### config.mk
export PLATFORM = ihp-sg13g2
export DESIGN_NAME = output_channel_sequencer
export DESIGN_NICKNAME = d
export VERILOG_FILES = /design/src/rtl/output_channel_sequencer.sv
export SDC_FILE = /design/constraint.sdc
export NUM_CORES = 1
export LEC_CHECK = 0
export BUFFER_PORTS_ARGS = -buffer_cell sg13g2_buf_2
export CORE_ASPECT_RATIO = 0.8
export CORE_MARGIN = 22
export CORE_UTILIZATION = 45
export CTS_BUF_LIST = sg13g2_buf_8
export CTS_CLUSTER_SIZE = 6
export DETAILED_ROUTE_END_ITERATION = 8
export MAX_ROUTING_LAYER = Metal4
export PLACE_DENSITY = 0.72
export SYNTH_ARGS = -nofsm -noshare
export SYNTH_HDL_FRONTEND = slang
export SYNTH_SLANG_ARGS = --single-unit
### constraint.sdc
create_clock -name clk -period 2.5 [get_ports clk]
set_clock_uncertainty 0.2 [all_clocks]
set_input_delay 0.25 -clock clk [delete_from_list [all_inputs] [get_ports clk]]
set_output_delay 0.25 -clock clk [all_outputs]
set_load 0.02 [all_outputs]
### src/rtl/output_channel_sequencer.sv
// Output channel sequencer: registers one filter-bank channel per accepted sample,
// chosen manually or by a round-robin scan with programmable dwell.
module output_channel_sequencer #(
   parameter int NUM_FILTERS    = 8,
   parameter int SUM_TRUNCATION = 8,
   parameter int DWELL_WIDTH    = 8,
   localparam int CH_W          = $clog2(NUM_FILTERS)
) (
   input  logic                                  clk,
   input  logic                                  rst,
   input  logic [NUM_FILTERS*SUM_TRUNCATION-1:0] i_truncated_wavelet_out,
   input  logic                                  i_sample_valid,
   input  logic [1:0]                            i_mode,
   input  logic [7:0]                            i_select_output_channel,
   input  logic [DWELL_WIDTH-1:0]                i_dwell,
   output logic [SUM_TRUNCATION-1:0]             o_multiplexed_wavelet_out,
   output logic [CH_W-1:0]                       o_channel,
   output logic                                  o_valid,
   output logic                                  o_frame_start
);

   localparam logic [1:0] MODE_MANUAL = 2'b00;
   localparam logic [1:0] MODE_SCAN   = 2'b01;

   function automatic logic [CH_W-1:0] clamp_channel(input logic [7:0] sel);
      if (32'(sel) < NUM_FILTERS) begin
         return CH_W'(sel);
      end
      return '0;
   endfunction

   function automatic logic [SUM_TRUNCATION-1:0] pick_slice(
      input logic [NUM_FILTERS*SUM_TRUNCATION-1:0] bus,
      input logic [CH_W-1:0]                       ch
   );
      return bus[ch*SUM_TRUNCATION +: SUM_TRUNCATION];
   endfunction

   // A dwell of 0 behaves as 1; >= lets a lowered dwell take effect without wrapping.
   function automatic logic dwell_done(
      input logic [DWELL_WIDTH-1:0] cnt,
      input logic [DWELL_WIDTH-1:0] dwell
   );
      logic [DWELL_WIDTH:0] w_d;
      w_d = (dwell == '0) ? (DWELL_WIDTH+1)'(1) : {1'b0, dwell};
      return ({1'b0, cnt} + (DWELL_WIDTH+1)'(1)) >= w_d;
   endfunction

   function automatic logic [CH_W-1:0] next_channel(input logic [CH_W-1:0] ptr);
      if (ptr == CH_W'(NUM_FILTERS - 1)) begin
         return '0;
      end
      return ptr + CH_W'(1);
   endfunction

   logic [CH_W-1:0]           r_scan_ch;
   logic [DWELL_WIDTH-1:0]    r_dwell_cnt;
   logic [1:0]                r_prev_mode;
   logic [SUM_TRUNCATION-1:0] r_data_p1;
   logic [CH_W-1:0]           r_ch_p1;
   logic                      r_vld_p1;
   logic                      r_fs_p1;

   logic                      w_is_manual_p0;
   logic                      w_is_scan_p0;
   logic                      w_accept_p0;
   logic                      w_scan_entry_p0;
   logic [CH_W-1:0]           w_ptr_p0;
   logic [DWELL_WIDTH-1:0]    w_cnt_p0;
   logic [CH_W-1:0]           w_ch_p0;
   logic                      w_fs_p0;
   logic                      w_advance_p0;
   logic [CH_W-1:0]           w_scan_ch_nxt;
   logic [DWELL_WIDTH-1:0]    w_dwell_cnt_nxt;

   // Stage p0: channel selection and scan bookkeeping
   always_comb begin
      w_is_manual_p0  = (i_mode == MODE_MANUAL);
      w_is_scan_p0    = (i_mode == MODE_SCAN);
      w_accept_p0     = i_sample_valid && (w_is_manual_p0 || w_is_scan_p0);
      w_scan_entry_p0 = (r_prev_mode != MODE_SCAN);

      w_ptr_p0 = w_scan_entry_p0 ? '0 : r_scan_ch;
      w_cnt_p0 = w_scan_entry_p0 ? '0 : r_dwell_cnt;

      w_ch_p0 = w_is_scan_p0 ? w_ptr_p0 : clamp_channel(i_select_output_channel);
      w_fs_p0 = w_is_scan_p0 && (w_ptr_p0 == '0) && (w_cnt_p0 == '0);

      w_advance_p0 = dwell_done(w_cnt_p0, i_dwell);

      w_scan_ch_nxt   = r_scan_ch;
      w_dwell_cnt_nxt = r_dwell_cnt;
      if (w_is_scan_p0) begin
         if (i_sample_valid) begin
            if (w_advance_p0) begin
               w_scan_ch_nxt   = next_channel(w_ptr_p0);
               w_dwell_cnt_nxt = '0;
            end else begin
               w_scan_ch_nxt   = w_ptr_p0;
               w_dwell_cnt_nxt = w_cnt_p0 + DWELL_WIDTH'(1);
            end
         end else if (w_scan_entry_p0) begin
            w_scan_ch_nxt   = '0;
            w_dwell_cnt_nxt = '0;
         end
      end
   end

   always_ff @(posedge clk) begin
      if (rst) begin
         r_scan_ch   <= '0;
         r_dwell_cnt <= '0;
         r_prev_mode <= MODE_MANUAL;
      end else begin
         r_scan_ch   <= w_scan_ch_nxt;
         r_dwell_cnt <= w_dwell_cnt_nxt;
         r_prev_mode <= i_mode;
      end
   end

   // Stage p1: registered output sample, tag and strobes
   always_ff @(posedge clk) begin
      if (rst) begin
         r_data_p1 <= '0;
         r_ch_p1   <= '0;
         r_vld_p1  <= 1'b0;
         r_fs_p1   <= 1'b0;
      end else begin
         r_vld_p1 <= w_accept_p0;
         r_fs_p1  <= w_accept_p0 && w_fs_p0;
         if (w_accept_p0) begin
            r_data_p1 <= pick_slice(i_truncated_wavelet_out, w_ch_p0);
            r_ch_p1   <= w_ch_p0;
         end
      end
   end

   assign o_multiplexed_wavelet_out = r_data_p1;
   assign o_channel                 = r_ch_p1;
   assign o_valid                   = r_vld_p1;
   assign o_frame_start             = r_fs_p1;

endmodule
==> results of run 1 <==
synth_stat cells (7+ instances only):
cell / number / area (µm²)
a21o_1: 9 / 114
a21oi_1: 14 / 127
a221oi_1: 11 / 160
and2_1: 7 / 63.5
buf_1: 13 / 94.3
dfrbpq_1: 26 / 1270
inv_1: 11 / 59.9
mux2_1: 8 / 145
mux4_1: 16 / 610
nand2_1: 14 / 102
nand2b_1: 12 / 109
nand3_1: 11 / 99.8
nand4_1: 8 / 87.1
nor2_1: 34 / 247
nor3_1: 20 / 181
nor4_1: 9 / 98.0
o21ai_1: 20 / 181
placed cells by master (no fill, tap or decap):
master,count
buf_2,98
or3_2,1
and3_1,3
nand2_1,14
buf_8,6
nand3b_1,2
and4_1,1
o21ai_1,20
nor2b_2,1
mux4_1,16
mux2_1,8
a221oi_1,11
buf_1,28
nor2b_1,6
inv_1,13
tiehi,26
nor2_1,34
a21oi_1,14
a21o_1,9
nor3_1,20
or2_1,6
nand4_1,8
nor4_2,4
and2_1,7
nand2b_1,12
or4_1,2
and3_2,1
nand3_1,11
a22oi_1,4
nor4_1,9
dfrbpq_1,26
routing by layer:
metal,up-vias,track usage
Metal1,1337,-
Metal5,-,-
Metal3,88,0.118
Metal2,1158,0.198
Metal4,0,0.000228
final cells by class:
type                    instances  area [µm²]
fillers                       556        4040
multi-input cells             224        2710
flip-flops and latches         26        1270
repair buffers                127        1120
tie cells                      26         189
clock buffers                   5         118
inverters                      11        59.9
clock inverters                 2        10.9
worst min path at each step:
stage	from	cells past startpoint	slack, ns	to
floorplan	i_mode[0]	1	0.14	r_prev_mode[0]$_SDFF_PP0_
global placement	o_channel[0]$_SDFFE_PP0P_	2	0.1	o_channel[0]$_SDFFE_PP0P_
detailed placement	o_channel[0]$_SDFFE_PP0P_	2	0.10	o_channel[0]$_SDFFE_PP0P_
CTS	i_mode[0]	2	0.07	r_prev_mode[0]$_SDFF_PP0_
global route	i_mode[0]	2	0.07	r_prev_mode[0]$_SDFF_PP0_
finish	i_mode[0]	2	0.07	r_prev_mode[0]$_SDFF_PP0_
state kept, by name (all words and copies together) (netlist names):
name / count
o_channel: 3
o_frame_start: 1
o_multiplexed_wavelet_out: 8
o_valid: 1
r_dwell_cnt: 8
r_prev_mode: 2
r_scan_ch: 3
kinds of logic after synthesis:
| family | after synthesis | share of synthesized area |
|---|---|---|
| other | 1 | 0.00168 |
| muxes | 24 | 0.174 |
| buffers and inverters | 36 | 0.0780 |
| AOI/OAI and AO/OA | 58 | 0.145 |
| DFF | 26 | 0.294 |
| and+or+nand+nor | 142 | 0.307 |
through the flow:
step / area (µm²) / power [µW] / cells
floorplan: 4510 / 660 / 312
global placement: 5350 / 727 / 414
detailed placement: 5350 / 730 / 414
CTS: 5480 / 985 / 421
global route: 5480 / 1010 / 421
finish: 5480 / 981 / 421
power by group through the flow:
stage | clock network, µW | registers, µW | logic (µW)
3_3_place_gp | 0 | 587 | 140
5_1_grt | 276 | 582 | 157
2_1_floorplan | 0 | 591 | 68.2
3_5_place_dp | 0 | 587 | 143
4_1_cts | 261 | 581 | 143
6_report | 256 | 581 | 144
==> run_results.csv, run 1 <==
group,metric,value,unit
setup_path,critPathCapture,"r_dwell_cnt[3]$_SDFFE_PP0P_",
setup_path,cp_slowest_cell,"nor4_2",
synthesis,synth_seq_area_share,0.294,
setup_path,r2r_cells,9,
routing,drt_pre_antenna_iters,4,
setup_path,cpPeakStageDelay,0.34,ns
routing,drc,0,
setup_path,critPathLaunchType,"flop",
cts,h-tree-depth,2,
die,die-area,20200,µm²
die,fp.dieH,132,µm
setup_path,crit_family,"simple AND/OR/NAND/NOR gates",
routing,metal2_length,6250,µm
setup_path,path_cells,"nand4_1 -> buf_1 -> nand3_1 -> nand4_1 -> nor4_2 -> or3_2 -> buf_1 -> a221oi_1 -> or2_1",
routing,drt.antenna.violating_nets,0,
place,dp_slack,0.287,ns
synthesis,synth_area,4330,µm²
routing,wire_per_inst,27.5,µm
global_route,track_usage,0.107,
power,p_sw_frac,0.182,
die,start_util,0.455,
timing,timing.slew.headroom,0.804,
synthesis,ys.flop_type,"dfrbpq_1",
timing,setup_viol,0,
power,pwr-share-clk,0.261,
timing,hold_ws,0.0733,ns
place,place_hpwl,9850,µm
setup_path,cp-end-kind,"flop",
power,p_comb_frac,0.146,
routing,vias,2583,
cts,cts_buffers,5,
cts,path_clk_slew,0.03,ns
cts,clockBufferDepth,2,
routing,dr_wl_metal3,4910,µm
timing,worstMarginPinSlew,0.491,ns
timing,setup_ws,0.240,ns
final_layout,area.growth.synth_to_final,26.5,%
power,seqPwrFrac,0.593,
cts,clock_latency,0.14,ns
cts,tritoncts,"done",
timing,hold_violations,0,
setup_path,reg2reg_slack,0.24,ns
routing,drt_iter0_drc,163,
final_layout,antenna_cells,0,
place,gp_congestion,0.759,
routing,wl_metal4,433,µm
power,p_per_area,179,nW/µm²
setup_path,worstSetupPathDepth,9,
cts,ctsHoldBuffers,0,
setup_path,crit_buf_inv,2,
status,outcome,"completed",
cts,cts_resized,0,
die,tapCellCount,0,
final_layout,nets,506,
timing,drv_fanout,0,
hold_path,hold_class,"input port to flop",
synthesis,avgSynthCellArea,15.1,µm²
global_route,grt_first_pass_wirelength,17900,µm
job,maxCapViolCount,0,
setup_path,startpoint,"r_dwell_cnt[3]$_SDFFE_PP0P_",
global_route,grt-ovfl-total,0,
synthesis,synthCells,287,
die,dieWidth,154,µm
setup_path,worstPathArrival,2.09,ns
power,p_leak,0.278,µW
timing,final-max-slew-violation-count,0,
cts,cts_setup_buffers,0,
timing,period_needed,2.26,ns
routing,viasPerCell,6.14,
timing,grt_setup_unrepaired,"false",
global_route,antenna_found_initial,0,
setup_path,crit_fanout,8,
setup_path,required,2.33,ns
synthesis,yosys_warnings,1,
cts,clock-sinks,26,
setup_path,r2r_start,"r_dwell_cnt[3]$_SDFFE_PP0P_",
die,rows,23,
timing,fmax,0.443,GHz
setup_path,crit_type,"flop to flop",
power,p_switching,178,µW
final_layout,drive_gt1_frac,0.264,
die,fp.coreArea,9510,µm²
final_layout,fin_util,0.576,
timing,tns,0,ns
routing,top_layer,"Metal4",
power,power.internal,802,µW
setup_path,r2r_end,"r_dwell_cnt[3]$_SDFFE_PP0P_",
power,vdd_drop_max,3710,µV
cts,root_buffer,"buf_8",
synthesis,synth.ff_latch_count,26,
synthesis,ys_types,32,
die,io_pins,98,
global_route,grt_pass1_vias,2653,
routing,finalWirelength,11600,µm
timing,layout_worst_path_cycle_share,0.904,
place,io_buffer_count,97,
global_route,grt_max_degree,9,
No activity file was read; power rests on OpenSTA's default activity.
==> run 2: changes to the inputs <==
Settings changed: SETUP_SLACK_MARGIN from default to 0.5.
==> run 2 against run 1 <==
Non-clock buffer count rose by 16. Sequential share of layout area decreased by 0.59 points. Global-route usage grew 0.096 points. Flip-flop and latch count unchanged. Register-to-register slack better by 0.34 ns. Clock power about the same. Worst setup slack better by 0.34 ns. Critical path type unchanged.
==> run_results.csv, run 2 (same netlist as run 1, synthesis figures left out) <==
group,metric,value,unit
final_layout,final_cell_mix,"buf_2 (107), nor2_1 (34), buf_1 (33)",
die,io_pins,98,
setup_path,r2r_start,"r_dwell_cnt[3]$_SDFFE_PP0P_",
routing,wl_metal4,484,µm
timing,hold_ws,0.0737,ns
die,start_util,0.455,
timing,final-max-slew-violation-count,0,
cts,path_clk_slew,0.03,ns
power,vdd_drop_max,3750,µV
timing,hold_violations,0,
power,seqPwrFrac,0.592,
cts,clockBufferDepth,2,
timing,tns,0,ns
status,outcome,"completed",
place,gp_congestion,0.759,
global_route,grt-ovfl-total,0,
routing,drt.antenna.violating_nets,0,
timing,layout_worst_path_cycle_share,0.766,
final_layout,antenna_cells,0,
die,dieWidth,154,µm
die,rows,23,
hold_path,hold_depth,2,
setup_path,worstPathArrival,1.74,ns
final_layout,drive_gt1_frac,0.284,
place,io_buffer_count,97,
global_route,grt_first_pass_wirelength,18000,µm
job,maxCapViolCount,0,
final_layout,nets,522,
setup_path,cp_slowest_cell,"dfrbpq_1",
power,power.internal,804,µW
global_route,grt_pass1_vias,2669,
timing,worstMarginPinSlew,0.302,ns
setup_path,crit_top_cell,"buf_2",
timing,timing.slew.headroom,0.879,
setup_path,r2r_cells,10,
setup_path,startpoint,"r_dwell_cnt[3]$_SDFFE_PP0P_",
cts,root_buffer,"buf_8",
power,p_per_area,175,nW/µm²
setup_path,crit_type,"flop to flop",
routing,wire_per_inst,27.0,µm
timing,grt_setup_unrepaired,"false",
routing,drc,0,
cts,tritoncts,"done",
final_layout,fin_util,0.592,
cts,h-tree-depth,2,
cts,cts_buffers,5,
routing,drt_iter0_drc,152,
place,place_hpwl,9850,µm
global_route,grt_max_degree,9,
final_layout,final_common_cell,"buf_2",
power,p_comb_frac,0.148,
die,fp.dieH,132,µm
setup_path,cpPeakStageDelay,0.25,ns
final_layout,area.growth.synth_to_final,30.0,%
routing,dr_wl_metal3,5010,µm
power,p_sw_frac,0.182,
timing,setup_viol,0,
timing,period_needed,1.91,ns
global_route,antenna_found_initial,0,
timing,fmax,0.522,GHz
cts,clock_latency,0.14,ns
routing,vias,2654,
global_route,track_usage,0.108,
timing,drv_fanout,0,
power,p_leak,0.271,µW
setup_path,crit_fanout,8,
place,dp_slack,0.287,ns
routing,viasPerCell,6.07,
die,die-area,20200,µm²
routing,drt_pre_antenna_iters,4,
routing,metal2_length,6310,µm
die,fp.coreArea,9510,µm²
power,p_switching,179,µW
hold_path,hp-start,"i_mode[0]",
die,tapCellCount,0,
hold_path,hold_class,"input port to flop",
timing,setup_ws,0.585,ns
setup_path,cp-end-kind,"flop",
setup_path,path_cells,"nand4_1 -> buf_2 -> a22oi_1 -> nand4_1 -> buf_2 -> nor4_2 -> or3_2 -> buf_2 -> a221oi_1 -> or2_1",
power,pwr-share-clk,0.260,
cts,clock-sinks,26,
setup_path,required,2.33,ns
setup_path,critPathLaunchType,"flop",
routing,finalWirelength,11800,µm
run 2: per-stage QoR:
| stage | power, µW | instance area [µm²] | std cells |
|---|---|---|---|
| CTS | 985 | 5510 | 425 |
| floorplan | 660 | 4510 | 312 |
| finish | 983 | 5630 | 437 |
| detailed placement | 730 | 5350 | 414 |
| global route | 1020 | 5630 | 437 |
| global placement | 727 | 5350 | 414 |
run 2: what timing repair did:
item                                    4_1_cts  5_1_grt
endpoints found under the setup margin        9       17
gates resized for setup                       1        8
setup buffers                                 4       12
pin swaps                                     3        7
hold buffers                                  0        0
run 2: layer usage:
layer | global-route usage | share of wire | up-vias
Metal2 | 0.200 | 0.53 | 1177
Metal3 | 0.120 | 0.42 | 108
Metal4 | 0.000228 | 0.041 | 0
Metal5 | - | 0 | -
Metal1 | - | - | 1369
run 2: power by group through the flow:
stage / combinational (µW) / clock, µW / sequential [µW]
after floorplan: 68.2 / 0 / 591
after global routing: 159 / 276 / 582
final: 146 / 256 / 582
after global placement: 140 / 0 / 587
after CTS: 143 / 261 / 581
after detailed placement: 143 / 0 / 587
run 2: worst paths after layout:
path	to	slack [ns]
setup reg to reg	r_dwell_cnt[3]$_SDFFE_PP0P_	0.59
hold reg to reg	o_channel[0]$_SDFFE_PP0P_	0.11
hold / removal	r_prev_mode[0]$_SDFF_PP0_	0.07
setup / recovery	r_dwell_cnt[3]$_SDFFE_PP0P_	0.59
run 2: final cells by class:
| class | count | area (µm²) |
|---|---|---|
| sequential | 26 | 1280 |
| inverter | 11 | 59.9 |
| clock inverter | 2 | 10.9 |
| tie | 26 | 189 |
| fill | 543 | 3890 |
| clock buffer | 5 | 118 |
| multi-input combinational | 224 | 2710 |
| timing repair buffer | 143 | 1260 |
run 2: worst max-delay path, delay by kind of cell, from the launching register on:
kind / cells / cell delay, ns
AND/OR/NAND/NOR: 5 / 0.78
buffers and inverters: 3 / 0.39
flip-flops: 1 / 0.25
AO/OA/AOI/OAI: 2 / 0.18
